File: src/rtl/pc_fetch_sequencer_pkg.sv
// kgp_pkg: shared KGP_RISC fetch types, widths and reset defaults.
package kgp_pkg;
  localparam int XLEN = 32;
  localparam logic [XLEN-1:0] DEFAULT_RESET_PC = '0;
  typedef enum logic [2:0] {
    IDLE  = 3'd0,
    REQ   = 3'd1,
    VALID = 3'd2,
    DRAIN = 3'd3,
    HALT  = 3'd4
  } state_t;
endpackage

File: src/rtl/pc_fetch_sequencer_if.sv
// pc_fetch_sequencer_if: imem req/ack, downstream valid/ready and branch redirect bundle.
interface pc_fetch_sequencer_if;
  import kgp_pkg::*;
  logic imem_req;
  logic [XLEN-1:0] imem_addr;
  logic imem_ack;
  logic [XLEN-1:0] imem_rdata;
  logic instr_valid;
  logic instr_ready;
  logic [XLEN-1:0] instr;
  logic [XLEN-1:0] pc_out;
  logic br_valid;
  logic PCSrc;
  logic [XLEN-1:0] exNPC;
  logic halt;
  modport master (
    output imem_req, imem_addr, instr_valid, instr, pc_out,
    input  imem_ack, imem_rdata, instr_ready, br_valid, PCSrc, exNPC, halt
  );
  modport slave (
    input  imem_req, imem_addr, instr_valid, instr, pc_out,
    output imem_ack, imem_rdata, instr_ready, br_valid, PCSrc, exNPC, halt
  );
endinterface

File: src/rtl/pc_fetch_sequencer_perf.sv
// pcseq_perf_counters: free-running accepted-fetch and redirect counters, wrap silently.
module pcseq_perf_counters import kgp_pkg::*; (
  input  logic clk,
  input  logic rst_n,
  input  logic fetchInc,
  input  logic redirectInc,
  output logic [XLEN-1:0] fetch_cnt,
  output logic [XLEN-1:0] redirect_cnt
);
  always_ff @(posedge clk or negedge rst_n) begin
    if (!rst_n) begin
      fetch_cnt <= '0;
      redirect_cnt <= '0;
    end else begin
      fetch_cnt <= fetch_cnt + XLEN'(fetchInc);
      redirect_cnt <= redirect_cnt + XLEN'(redirectInc);
    end
  end
endmodule

File: src/rtl/pc_fetch_sequencer.sv
// pc_fetch_sequencer: owns the PC, fetches from imem and steers on branch redirects.
// Optional PCSEQ_PERF_CNT_EN adds fetch_cnt/redirect_cnt outputs.
module pc_fetch_sequencer import kgp_pkg::*; #(
  parameter logic [XLEN-1:0] RESET_PC = DEFAULT_RESET_PC,
  parameter logic [XLEN-1:0] PC_STEP = 1
) (
  input logic clk,
  input logic rst_n,
  pc_fetch_sequencer_if.master bus
`ifdef PCSEQ_PERF_CNT_EN
  ,
  output logic [XLEN-1:0] fetch_cnt,
  output logic [XLEN-1:0] redirect_cnt
`endif
);
  state_t state, stateNext;
  logic [XLEN-1:0] fetchPc, fetchPcNext, tgt, tgtNext, instrQ, instrNext, pcOutQ, pcOutNext;
  logic redirect;
  assign redirect = bus.br_valid & bus.PCSrc;
  always_ff @(posedge clk or negedge rst_n) begin
    if (!rst_n) state <= IDLE;
    else state <= stateNext;
  end
  always_ff @(posedge clk or negedge rst_n) begin
    if (!rst_n) begin
      fetchPc <= RESET_PC;
      tgt <= RESET_PC;
      instrQ <= '0;
      pcOutQ <= '0;
    end else begin
      fetchPc <= fetchPcNext;
      tgt <= tgtNext;
      instrQ <= instrNext;
      pcOutQ <= pcOutNext;
    end
  end
  // DRAIN keeps the original request on the bus; the pending target lives in tgt.
  always_comb begin
    stateNext = state;
    fetchPcNext = fetchPc;
    tgtNext = tgt;
    instrNext = instrQ;
    pcOutNext = pcOutQ;
    case (state)
      IDLE: stateNext = REQ;
      REQ: begin
        if (bus.imem_ack && !redirect) begin
          instrNext = bus.imem_rdata;
          pcOutNext = fetchPc;
          fetchPcNext = fetchPc + PC_STEP;
          stateNext = VALID;
        end else if (bus.imem_ack) begin
          fetchPcNext = bus.exNPC;
        end else if (redirect) begin
          tgtNext = bus.exNPC;
          stateNext = DRAIN;
        end
      end
      DRAIN: begin
        tgtNext = redirect ? bus.exNPC : tgt;
        if (bus.imem_ack) begin
          fetchPcNext = redirect ? bus.exNPC : tgt;
          stateNext = REQ;
        end
      end
      VALID: begin
        if (redirect) begin
          fetchPcNext = bus.exNPC;
          stateNext = REQ;
        end else if (bus.instr_ready) begin
          stateNext = bus.halt ? HALT : REQ;
        end
      end
      default: stateNext = state;
    endcase
  end
  assign bus.imem_req = (state == REQ) || (state == DRAIN);
  assign bus.imem_addr = fetchPc;
  assign bus.instr_valid = state == VALID;
  assign bus.instr = instrQ;
  assign bus.pc_out = pcOutQ;
`ifdef PCSEQ_PERF_CNT_EN
  pcseq_perf_counters u_perf (
    .clk(clk),
    .rst_n(rst_n),
    .fetchInc(bus.instr_valid & bus.instr_ready & !redirect),
    .redirectInc(redirect & ((state == REQ) || (state == DRAIN) || (state == VALID))),
    .fetch_cnt(fetch_cnt),
    .redirect_cnt(redirect_cnt)
  );
`endif
endmodule

File: src/flat_wrapper.sv
// flat-port wrapper written by rule: the top's interface ports become plain ports
module pc_fetch_sequencer_flat import kgp_pkg::*;
#(
  parameter logic [XLEN-1:0] RESET_PC = DEFAULT_RESET_PC,
  parameter logic [XLEN-1:0] PC_STEP = 1
)
  (clk, rst_n, bus_imem_req, bus_imem_addr, bus_instr_valid, bus_instr, bus_pc_out, bus_imem_ack, bus_imem_rdata, bus_instr_ready, bus_br_valid, bus_PCSrc, bus_exNPC, bus_halt);
  pc_fetch_sequencer_if bus_i ();
  input logic clk;
  input logic rst_n;
  output wire logic [$bits(bus_i.imem_req)-1:0] bus_imem_req;
  output wire logic [$bits(bus_i.imem_addr)-1:0] bus_imem_addr;
  output wire logic [$bits(bus_i.instr_valid)-1:0] bus_instr_valid;
  output wire logic [$bits(bus_i.instr)-1:0] bus_instr;
  output wire logic [$bits(bus_i.pc_out)-1:0] bus_pc_out;
  input wire logic [$bits(bus_i.imem_ack)-1:0] bus_imem_ack;
  input wire logic [$bits(bus_i.imem_rdata)-1:0] bus_imem_rdata;
  input wire logic [$bits(bus_i.instr_ready)-1:0] bus_instr_ready;
  input wire logic [$bits(bus_i.br_valid)-1:0] bus_br_valid;
  input wire logic [$bits(bus_i.PCSrc)-1:0] bus_PCSrc;
  input wire logic [$bits(bus_i.exNPC)-1:0] bus_exNPC;
  input wire logic [$bits(bus_i.halt)-1:0] bus_halt;
  assign bus_imem_req = bus_i.imem_req;
  assign bus_imem_addr = bus_i.imem_addr;
  assign bus_instr_valid = bus_i.instr_valid;
  assign bus_instr = bus_i.instr;
  assign bus_pc_out = bus_i.pc_out;
  assign bus_i.imem_ack = bus_imem_ack;
  assign bus_i.imem_rdata = bus_imem_rdata;
  assign bus_i.instr_ready = bus_instr_ready;
  assign bus_i.br_valid = bus_br_valid;
  assign bus_i.PCSrc = bus_PCSrc;
  assign bus_i.exNPC = bus_exNPC;
  assign bus_i.halt = bus_halt;
  pc_fetch_sequencer #(.RESET_PC(RESET_PC), .PC_STEP(PC_STEP)) u_core (.clk(clk), .rst_n(rst_n), .bus(bus_i));
endmodule
File: config.mk
export PLATFORM = ihp-sg13g2
export DESIGN_NAME = pc_fetch_sequencer_flat
export DESIGN_NICKNAME = d
export VERILOG_FILES = /design/src/rtl/pc_fetch_sequencer_pkg.sv /design/src/rtl/pc_fetch_sequencer_if.sv /design/src/rtl/pc_fetch_sequencer_perf.sv /design/src/rtl/pc_fetch_sequencer.sv /design/src/flat_wrapper.sv
export SDC_FILE = /design/constraint.sdc
export NUM_CORES = 1
export LEC_CHECK = 0
export ABC_AREA = 1
export BUFFER_PORTS_ARGS = -buffer_cell sg13g2_buf_2
export CORE_ASPECT_RATIO = 1.5
export CORE_MARGIN = 20
export CORE_UTILIZATION = 54
export CTS_CLUSTER_SIZE = 4
export DETAILED_ROUTE_END_ITERATION = 10
export GPL_TIMING_DRIVEN = 0
export PLACE_DENSITY = 0.78
export SLEW_MARGIN = 25
export SYNTH_ARGS = -nofsm -noshare
export SYNTH_HDL_FRONTEND = slang
export SYNTH_SLANG_ARGS = --single-unit
File: constraint.sdc
create_clock -name clk -period 2.8 [get_ports clk]
set_input_delay 0.28 -clock clk [delete_from_list [all_inputs] [get_ports clk]]
set_output_delay 0.28 -clock clk [all_outputs]
set_load 0.01 [all_outputs]
# After elaboration in Yosys (flattened, before gate mapping)
# Index checks and enable logic that the tools add are counted.
# op_classes
add_sub_neg	1
n_eq_ne	11
n_mux	17
bitwise	1
n_reduce_logical	11
# op_table
cell	count
32-bit two-way mux	7
32-bit one-hot mux with 3 select lines	1
32-bit one-hot mux with 2 select lines	1
32-bit by 1-bit adder with 32-bit output (second input constant)	1
3-bit two-way mux	7
3-bit one-hot mux with 4 select lines	1
3-bit by 2-bit equality test with 1-bit output (second input constant)	2
2-bit inequality test (second input constant)	3
3-bit by 1-bit inequality test with 1-bit output (second input constant)	2
3-bit by 2-bit inequality test with 1-bit output (second input constant)	2
5-bit AND reduction	1
4-bit AND reduction	1
4-bit nonzero test	1
3-bit by 1-bit equality test with 1-bit output (second input constant)	1
3-bit zero test	1
3-bit AND reduction	1
3-bit nonzero test	1
2-bit by 1-bit inequality test with 1-bit output (second input constant)	1
2-bit AND reduction	1
2-bit nonzero test	1
1-bit bitwise AND	1
1-bit logical AND	1
1-bit zero test	1
1-bit logical OR	1
# word_totals
register_bits	131
inputBits	71
out_inout_bits	98
wordCells	46

# Depth between registers and ports, before layout
# Gate-level depths: netlist of the first run.
# depth
depth_word	5
mapped_depth	16
depth_no_buf	16

# Worst setup path before layout of the first run
# Ideal clock, no wire load.
# synth_timing
kind	flip-flop to flip-flop
start	reg u_core.fetchPc[2], in the netlist u_core.bus.imem_addr[2]
end	reg u_core.fetchPc[28], in the netlist u_core.bus.imem_addr[28]
setup_time_ps	122
arrival_ps	2110
required_ps	2678
path_slack_ps	568
stages_incl_launch_ff	15
n_path_buf	0
period_less_slack_ps	2232
path_cell_list	dfrbpq_1 -> nand3_1 -> nor3_2 -> nand4_1 -> nor3_2 -> nand4_1 -> nor3_2 -> nand4_1 -> nor3_2 -> nand4_1 -> nor3_2 -> nand2b_1 -> o21ai_1 -> nand3_1 -> a21oi_2
# synth_between
elab_chain_len	3
# synth_lines
element	line	source
start: declaration	pc_fetch_sequencer.sv:17	logic [XLEN-1:0] fetchPc, fetchPcNext, tgt, tgtNext, instrQ, instrNext, pcOutQ, pcOutNext;
start signal: assignment	pc_fetch_sequencer.sv:31	fetchPc <= fetchPcNext;
32-bit by 1-bit adder with 32-bit output	pc_fetch_sequencer.sv:50	fetchPcNext = fetchPc + PC_STEP;
32-bit two-way mux	pc_fetch_sequencer.sv:47	if (bus.imem_ack && !redirect) begin
32-bit one-hot mux with 3 select lines	pc_fetch_sequencer.sv:44	case (state)
# Every way passes these cells.
# A chain may end at the register's enable or synchronous reset.

# Worst setup path in the final report of the first run
# layout_timing
start	reg u_core.fetchPc[0], in the netlist u_core.bus.imem_addr[0]
end	reg u_core.fetchPc[31], in the netlist u_core.bus.imem_addr[31]
# The elaborated chain is that of the path after synthesis.

==> flow_summary.yaml, run 1 <==
critical_path:
  end_kind: "register"
  max_stage_delay_ns: 0.23
  cp-start-kind: "register"
  cp_max_fo: 5
  cp_top_family: "simple AND/OR/NAND/NOR gates"
  crit_buf_inv: 1
  cp_cell_sequence: "nand2_2 > nor3_2 > nand4_1 > nor3_2 > nand4_1 > buf_2 > nor3_1 > nand3_1 > nor3_1 > nand3_1 > nor3_2 > nand3_1 > nor3_2 > nand3_1 > nand2_1 > nand3_1 > a21oi_1"
  crit_arrival_ns: 2.93
  reg2regPathDepth: 17
  crit_top_cell: "nand3_1"
  worst-path-stages: 17
  worstSetupPathType: "reg -> reg"
  r2r_slack_ns: 0.11
  required_ns: 3.03
  cpMaxStageDelayCell: "dfrbpq_1"
layout:
  final_layout_size_suffix_gt1_share_pct: 25.7
  area_growth_pct: 32.6
  stdcell_count: 921
  antenna_cells: 0
  fin_nets: 991
detailed_routing:
  num_vias: 6111
  ant_nets: 0
  drt_drc_violations_left: 0
  routed_wl_microns: 30100
  drt_iter0_drc: 588
  avgViaCountPerCell: 6.64
  wl_per_cell_microns: 32.7
  dr.pass1.iters: 7
sta:
  fin_ws_ns: 0.107
  max_freq_mhz: 371
  final-hold-violation-count: 0
  drv_slew: 0
  period_minus_slack_ns: 2.69
  finClkSkew_ns: 0.0114
  drv_fanout: 1
  finalSetupViolations: 0
  worst_pin_slew_ns: 0.293
  max_slew_margin_pct: 88.3
  finalCritPeriodShare_pct: 96.2
cts:
  cts_sinks: 131
  clk_latency_ns: 0.37
  clk_pin_slew_ns: 0.02
  cts-root-buf: "buf_8"
  clk_path_buf_depth: 3
  cts_buffers: 49
  htreeDepth: 5
  cts_tree: "done"
place:
  place_ws_ns: -0.0295
  port-buffer-count: 168
  dp_hpwl_microns: 23200
  placed_cells: 847
  gp_congestion: 0.531
floorplan:
  placementRows: 46
  dieArea_sq_um: 34300
  die_w_microns: 158
  core_area_sq_um: 20400
  start_util_pct: 55.3
  tapCellCount: 0
  die_y_microns: 217
  io_pins: 169
run_status:
  status: "finished with violations"
  violations: "fanout limit"
power:
  power.leakage_nw: 463
  power_density_nw_per_um2: 334
  vdd_drop_max_v: 0.00540
synthesis:
  synthTopCellsByArea: "dfrbpq_1 57%, mux2_1 12%, nand2_1 5.0%"
  synth-main-ff-cell: "dfrbpq_1"
  syn_avg_cell_area_sq_um: 18.3
  synth_top_cell_by_area: "dfrbpq_1"
  synth.most_common_cell: "dfrbpq_1"
  synth_cell_types: 24
  synth.cells.most_frequent: "131 x dfrbpq_1, 78 x nand2_1, 72 x mux2_1"
  synth_fp_nets: 690
  syn_area_sq_um: 11300
  yosysWarningCount: 1
  synth-seq-area-share_pct: 56.8
  synth_top_area_share_pct: 56.8
  synthCells: 619
  synth_seq_cells: 131
worst_hold_path:
  hold_class: "in -> reg"
  hold_depth: 2
flow_run:
  maxCapViolations: 0
grt:
  grt_usage_pct: 11.5
  grt_first_pass_wirelength_microns: 43600
  grt_overflow: 0
  antenna_found_initial: 0
  grt_max_degree: 17
  grt_pass1_vias: 5857
area by class of cell:
cell class	count	area, sq um
sequential	131	6420
fill	867	5460
multi-input combinational	390	4300
timing repair buffer	250	2140
clock buffer	49	1500
inverter	61	337
buffer	37	270
clock inverter	3	16.3
power by group:
part / total (mW) / switching, mW / internal, mW
clock: 2.38 / 0.687 / 1.69
combinational: 0.146 / 0.0861 / 0.0597
sequential: 2.48 / 0.00316 / 2.47
total: 5.00 / 0.776 / 4.23
repair_timing:
| action | in CTS | in global routing |
|---|---|---|
| pin swaps | 2 | 11 |
| resized for setup | 1 | 3 |
| hold buffers | 0 | 0 |
| setup endpoints to repair | 6 | 8 |
| hold endpoints to repair | 0 | 0 |
| setup buffers | 3 | 19 |
metrics by stage:
step	util (%)	hold WS (ns)	TNS, ns	instance area [sq um]	total power, mW
2_1_floorplan	-	0.266	0	11300	2.55
4_1_cts	72.5	0.0948	0	14800	5.01
3_3_place_gp	62.7	0.278	0	12800	2.62
6_report	73.3	0.111	0	15000	5.00
3_5_place_dp	64.8	0.282	-0.0460	13300	2.64
5_1_grt	73.3	0.0890	-0.285	15000	5.11
registers in the layout, summed over array words and instances, names as in the netlist:
register / flops
u_core.bus.imem_addr: 32
u_core.bus.instr: 32
u_core.bus.pc_out: 32
u_core.tgt: 32
u_core.state: 3
worst paths after layout:
kind,start,end
setup / recovery,u_core.bus.imem_addr[0],u_core.bus.imem_addr[31]
setup reg to reg,u_core.bus.imem_addr[0],u_core.bus.imem_addr[31]
min in group asynchronous,rst_n,u_core.bus.instr[22]
hold reg to reg,u_core.bus.pc_out[19],u_core.bus.pc_out[19]
hold / removal,bus_imem_rdata[17],u_core.bus.instr[17]
max in group asynchronous,rst_n,u_core.bus.imem_addr[16]
cells by family (layout without fill, tap and decap cells):
logic type | after synthesis | in the layout | share of synthesized area (%)
simple gates | 181 | 181 | 13.3
compound gates | 136 | 136 | 12.8
flops | 131 | 131 | 56.8
buf+inv | 98 | 400 | 5.38
mux | 72 | 72 | 11.6
xor+xnor | 1 | 1 | 0.128
layout by cell type (no fill, tap or decap), drive strengths merged, types with 12 or more instances in the layout:
cell type / Yosys / layout
nand3: 35 / 35
mux2: 72 / 72
nor2: 39 / 39
inv: 61 / 64
a21oi: 31 / 31
a221oi: 29 / 29
a22oi: 28 / 28
buf: 37 / 336
dfrbpq: 131 / 131
o21ai: 47 / 47
nand2: 78 / 78
nor3: 12 / 12
routing by layer:
metal   routed length, microns  track usage, %  share of wire [%]
Metal5                       7               0              0.023
Metal4                    2160           0.579                7.2
Metal3                   12700            16.7                 42
Metal2                   15200            29.9                 51
Power figures use the tool's default switching activity.
==> run 2, diff against run 1 <==
Settings changed: ABC_AREA 1 to default, ABC_CLOCK_PERIOD_IN_PS from default to 2800.
==> run 2 against run 1 <==
Net effect:
- the run still ends with fanout limit unresolved
- clock-buffer cell count unchanged
- clock power about the same
- register-to-register slack improved by 0.66 ns
- design area decreased by 1.1%
- combinational power increased to 16 times the previous value
- non-clock buffer count decreased by 15
- via count decreased by 5.3%
- worst hold slack improved by 0.0056 ns
- cell count decreased by 8.7%
- utilization decreased by 1.1 points
- flip-flop and latch count unchanged
- critical path depth decreased by 5
- largest cell class unchanged
- largest power group unchanged
- highest routed layer unchanged
==> flow_summary.yaml, run 2 <==
detailed_routing:
  ant_nets: 0
  wl_per_cell_microns: 35.2
  avgViaCountPerCell: 6.88
  routed_wl_microns: 29600
  dr.pass1.iters: 5
  drt_iter0_drc: 557
  num_vias: 5790
  drt_drc_violations_left: 0
synthesis:
  synth_fp_nets: 637
  synthTopCellsByArea: "dfrbpq_1 56%, mux2_1 14%, o21ai_1 4.9%"
  synth-main-ff-cell: "dfrbpq_1"
  yosysWarningCount: 1
  synth_top_area_share_pct: 56.4
  synth-seq-area-share_pct: 56.4
  synth_seq_cells: 131
  synth.cells.most_frequent: "131 x dfrbpq_1, 87 x mux2_1, 61 x o21ai_1"
  synth_top_cell_by_area: "dfrbpq_1"
  syn_avg_cell_area_sq_um: 20.1
  synth_cell_types: 29
  synth.most_common_cell: "dfrbpq_1"
  syn_area_sq_um: 11400
  synthCells: 566
layout:
  final_layout_size_suffix_gt1_share_pct: 28.8
  final_cell_mix: "181 x buf_2, 131 x dfrbpq_1, 87 x mux2_1"
  area_growth_pct: 30.2
  antenna_cells: 0
  fill_cells: 880
  final_common_cell: "buf_2"
  fin_nets: 911
power:
  power.leakage_nw: 485
  combinationalPowerShare_pct: 25.6
  finalPower_mw: 8.86
  power.switching_mw: 2.26
  vdd_drop_max_v: 0.00853
  pwr-share-clk_pct: 26.9
  power_density_nw_per_um2: 598
  internal_power_mw: 6.59
  p_sw_share_pct: 25.6
  seq_power_share_pct: 47.5
floorplan:
  placementRows: 46
  io_pins: 169
  die_y_microns: 218
  dieArea_sq_um: 34500
  tapCellCount: 0
  core_area_sq_um: 20500
  start_util_pct: 55.4
  die_w_microns: 159
sta:
  drv_slew: 0
  tns_ns: 0
  final-hold-violation-count: 0
  finalCritPeriodShare_pct: 72.7
  finalSetupViolations: 0
  drv_fanout: 1
  worst_pin_slew_ns: 0.408
  max_freq_mhz: 491
  finClkSkew_ns: 0.00390
  max_slew_margin_pct: 83.7
  rsz0062_at_grt: "no"
  period_minus_slack_ns: 2.04
critical_path:
  cp_top_family: "buffers and inverters"
  end_kind: "register"
  max_stage_delay_ns: 0.23
  crit_buf_inv: 8
  required_ns: 3.01
  worstSetupPathType: "reg -> reg"
  cp_max_fo: 8
  cpMaxStageDelayCell: "buf_1"
  cp-start-kind: "register"
  crit_top_cell: "buf_1"
  crit_arrival_ns: 2.25
  cp_cell_sequence: "buf_4 > nand2b_1 > buf_2 > buf_1 > and3_1 > buf_1 > buf_4 > buf_1 > buf_2 > buf_1 > nand2_1 > a221oi_1"
cts:
  cts_tree: "done"
  cts_sinks: 131
  cts_buffers: 49
  cts-root-buf: "buf_8"
  clk_path_buf_depth: 3
  htreeDepth: 5
  ctsHoldBuffers: 0
  cts_repair_resize_count: 0
  clk_pin_slew_ns: 0.02
  clk_latency_ns: 0.36
  cts_setup_buffers: 0
grt:
  grt_usage_pct: 11.4
  grt_overflow: 0
  grt_max_degree: 17
  antenna_found_initial: 0
  grt_first_pass_wirelength_microns: 44300
  grt_pass1_vias: 5760
place:
  gp_congestion: 0.603
  dp_hpwl_microns: 22900
  port-buffer-count: 167
worst_hold_path:
  hold_class: "in -> reg"
run_status:
  violations: "fanout limit"
  status: "finished with violations"
flow_run:
  maxCapViolations: 0
[run 2: cell count changes in the layout (fill, tap and decap cells not counted), moves of 8 or more]
| cell | change |
|---|---|
| and2_1 | +11 |
| buf_1 | -30 |
| a21o_1 | +13 |
| inv_1 | -43 |
| mux2_1 | +15 |
| buf_2 | +8 |
| nor2_1 | -13 |
| a22oi_1 | -11 |
| nand2_1 | -46 |
| nand2b_1 | +8 |
| nand3_1 | -20 |
| a21oi_1 | -9 |
| o21ai_1 | +14 |
[run 2: power groups by stage]
stage                     Combinational (mW)  Sequential [mW]  Clock, mW
final                                   2.27             4.21       2.38
after global placement                  2.13             4.18          0
after CTS                               2.28             4.21       2.38
after detailed placement                2.26             4.21          0
after floorplan                         1.13             4.23          0
after global routing                    2.46             4.28       2.48
[run 2: path summary, 6_finish.rpt]
kind	from	end	slack [ns]	cells after the start
setup / recovery	u_core.state[2]	u_core.bus.imem_addr[29]	0.76	12
hold / removal	bus_imem_rdata[0]	u_core.bus.instr[0]	0.12	2
setup reg to reg	u_core.state[2]	u_core.bus.imem_addr[29]	0.76	12
hold reg to reg	u_core.bus.pc_out[23]	u_core.bus.pc_out[23]	0.29	2
max in group asynchronous	rst_n	u_core.bus.pc_out[28]	1.81	5
min in group asynchronous	rst_n	u_core.bus.instr[19]	0.31	2
[run 2: per-stage QoR]
stage | hold WS [ns] | area [sq um] | setup WS, ns | utilization (%) | std cells
floorplan | 0.288 | 11400 | 1.48 | - | 566
global placement | 0.273 | 12900 | 0.675 | 62.8 | 733
detailed placement | 0.279 | 13300 | 0.770 | 64.8 | 789
CTS | 0.0923 | 14800 | 0.804 | 72.2 | 841
global route | 0.0895 | 14800 | 0.680 | 72.2 | 841
finish | 0.116 | 14800 | 0.763 | 72.2 | 841
[run 2: cell families (layout without fill, tap and decap cells)]
logic type	after synthesis	count (layout)	synth area share, %
mux	87	87	13.9
compound gates	137	137	12.8
simple gates	147	147	12.0
flops	131	131	56.4
buf+inv	64	339	4.97
[run 2: routing by layer]
layer   wire [microns]  track usage (%)
Metal5              35                0
Metal4            2180            0.775
Metal2           14600             29.5
Metal3           12800             17.1
[run 2: layout make-up]
type,count,area [sq um],area share [%]
Multi-Input combinational cell,371,4400,29.7
Buffer,49,484,3.27
Inverter,15,81.6,0.551
Clock buffer,49,1500,10.1
Clock inverter,3,16.3,0.110
Timing Repair Buffer,223,1920,13.0
Sequential cell,131,6420,43.3
==> run 3, diff against run 2 <==
Settings changed: ABC_AREA from default to 1, ABC_CLOCK_PERIOD_IN_PS 2800 to 2100.
Clock period 2.8 ns to 2.1 ns, I/O delays scaled along.
==> run 3 against run 2 <==
Net effect:
- the run ends with fanout limit, setup timing unresolved
- combinational power down 91%
- largest power group unchanged
- clock skew up 0.011 ns
- clock power up 35%
- global-route usage up 1.1 points
- worst hold slack worse by 0.077 ns
==> flow_summary.yaml, run 3 (synthesis gave the netlist of run 1 again) <==
worst_hold_path:
  hold_class: "in -> reg"
detailed_routing:
  avgViaCountPerCell: 6.65
  dr.pass1.iters: 5
  ant_nets: 0
  wl_per_cell_microns: 33.2
  routed_wl_microns: 31900
  num_vias: 6390
  drt_drc_violations_left: 0
  drt_iter0_drc: 532
layout:
  final_util_pct: 75.3
  fin_nets: 1029
  final_layout_size_suffix_gt1_share_pct: 26.5
  final_common_cell: "buf_2"
  antenna_cells: 0
  fill_cells: 802
  stdcell_count: 961
  final_cell_mix: "176 x buf_2, 146 x buf_1, 128 x dfrbpq_1"
  area_growth_pct: 36.2
critical_path:
  end_kind: "register"
  cp_top_family: "simple AND/OR/NAND/NOR gates"
  crit_top_cell: "nor3_2"
  cp_max_fo: 5
  worstSetupPathType: "reg -> reg"
  crit_buf_inv: 3
  cp-start-kind: "register"
  crit_arrival_ns: 2.75
  cpMaxStageDelayCell: "nor3_2"
  cp_cell_sequence: "nand3_1 > buf_1 > nor3_2 > nand4_1 > buf_2 > nor3_2 > nand4_1 > buf_2 > nor3_2 > nand4_1 > nor3_2 > nand4_1 > nor3_2 > nand2b_1 > o21ai_1 > nand3_1 > a21oi_2"
  max_stage_delay_ns: 0.22
  required_ns: 2.34
cts:
  clk_latency_ns: 0.37
  htreeDepth: 5
  cts_buffers: 49
  clk_pin_slew_ns: 0.02
  cts_tree: "done"
  cts-root-buf: "buf_8"
  cts_sinks: 131
  clk_path_buf_depth: 3
grt:
  grt_overflow: 0
  grt_max_degree: 17
  grt_first_pass_wirelength_microns: 47500
  grt_pass1_vias: 6280
  antenna_found_initial: 0
  grt_usage_pct: 12.5
place:
  placed_cells: 845
  port-buffer-count: 168
  dp_hpwl_microns: 22900
  gp_congestion: 0.524
sta:
  fin_ws_ns: -0.411
  final-hold-violation-count: 0
  finalCritPeriodShare_pct: 120
  worst_pin_slew_ns: 0.332
  period_minus_slack_ns: 2.51
  max_slew_margin_pct: 86.8
  whs_ns: 0.0388
  drv_fanout: 1
  drv_slew: 0
  tns_ns: -3.55
  rsz0062_at_grt: "yes"
  finClkSkew_ns: 0.0150
  max_freq_mhz: 398
  finalSetupViolations: 12
floorplan:
  core_area_sq_um: 20400
  die_w_microns: 158
  tapCellCount: 0
  start_util_pct: 55.3
  dieArea_sq_um: 34300
  die_y_microns: 217
  io_pins: 169
  placementRows: 46
power:
  finalPower_mw: 6.72
  power.leakage_nw: 457
  vdd_drop_max_v: 0.00684
  power_density_nw_per_um2: 436
run_status:
  status: "finished with violations"
  violations: "fanout limit, setup timing"
flow_run:
  maxCapViolations: 0
## run 3: cell types whose count changed in the layout (fill, tap and decap cells not counted), sizes merged, moves of 13 or more
cell   delta
nand3    +20
o21ai    -14
inv      +46
mux2     -15
nor2     +13
nand2    +47
a21o     -13
buf      +52
## run 3: per-layer routing
layer	vias up	wire length, microns	part of all wire, %	GRT usage [%]
Metal5	-	38	0.12	0
Metal4	4	3040	9.5	1.43
Metal3	407	13000	41	17.5
Metal2	3008	15800	50	32.5
Metal1	2971	-	-	-
## run 3: area by class of cell
cell class,instances,area (sq um),area share (%)
Sequential cell,131,6420,41.7
Multi-Input combinational cell,390,4340,28.2
Timing Repair Buffer,288,2470,16.0
Clock buffer,51,1520,9.87
Inverter,61,354,2.30
Buffer,37,270,1.76
Clock inverter,3,16.3,0.106
## run 3: metrics by stage
step	cell area (sq um)	worst slack, ns
after floorplan	11300	-0.0960
after global placement	12800	-0.596
after detailed placement	13300	-0.667
after CTS	15300	-0.317
after global routing	15400	-0.595
final	15400	-0.411
## run 3: timing repair
| item | CTS | global route |
|---|---|---|
| setup buffers | 63 | 20 |
| hold buffers | 0 | 3 |
| setup endpoints to repair | 13 | 17 |
| pin swaps | 20 | 26 |
| hold endpoints to repair | 0 | 3 |
| gates resized for setup | 7 | 15 |
## run 3: report_power, final
group / internal [mW] / switching [mW]
clock network: 2.27 / 0.945
logic: 0.0821 / 0.116
registers: 3.30 / 0.00460
total: 5.65 / 1.07
## run 3: final timing paths
kind | cells past startpoint | start | end | slack (ns)
max | 17 | u_core.bus.imem_addr[2] | u_core.bus.imem_addr[28] | -0.41
min | 2 | bus_imem_rdata[2] | u_core.bus.instr[2] | 0.04
max reg2reg | 17 | u_core.bus.imem_addr[2] | u_core.bus.imem_addr[28] | -0.41
min reg2reg | 2 | u_core.bus.pc_out[19] | u_core.bus.pc_out[19] | 0.29
max in group asynchronous | 5 | rst_n | u_core.bus.imem_addr[20] | 1.11
min in group asynchronous | 3 | rst_n | u_core.bus.instr[24] | 0.36
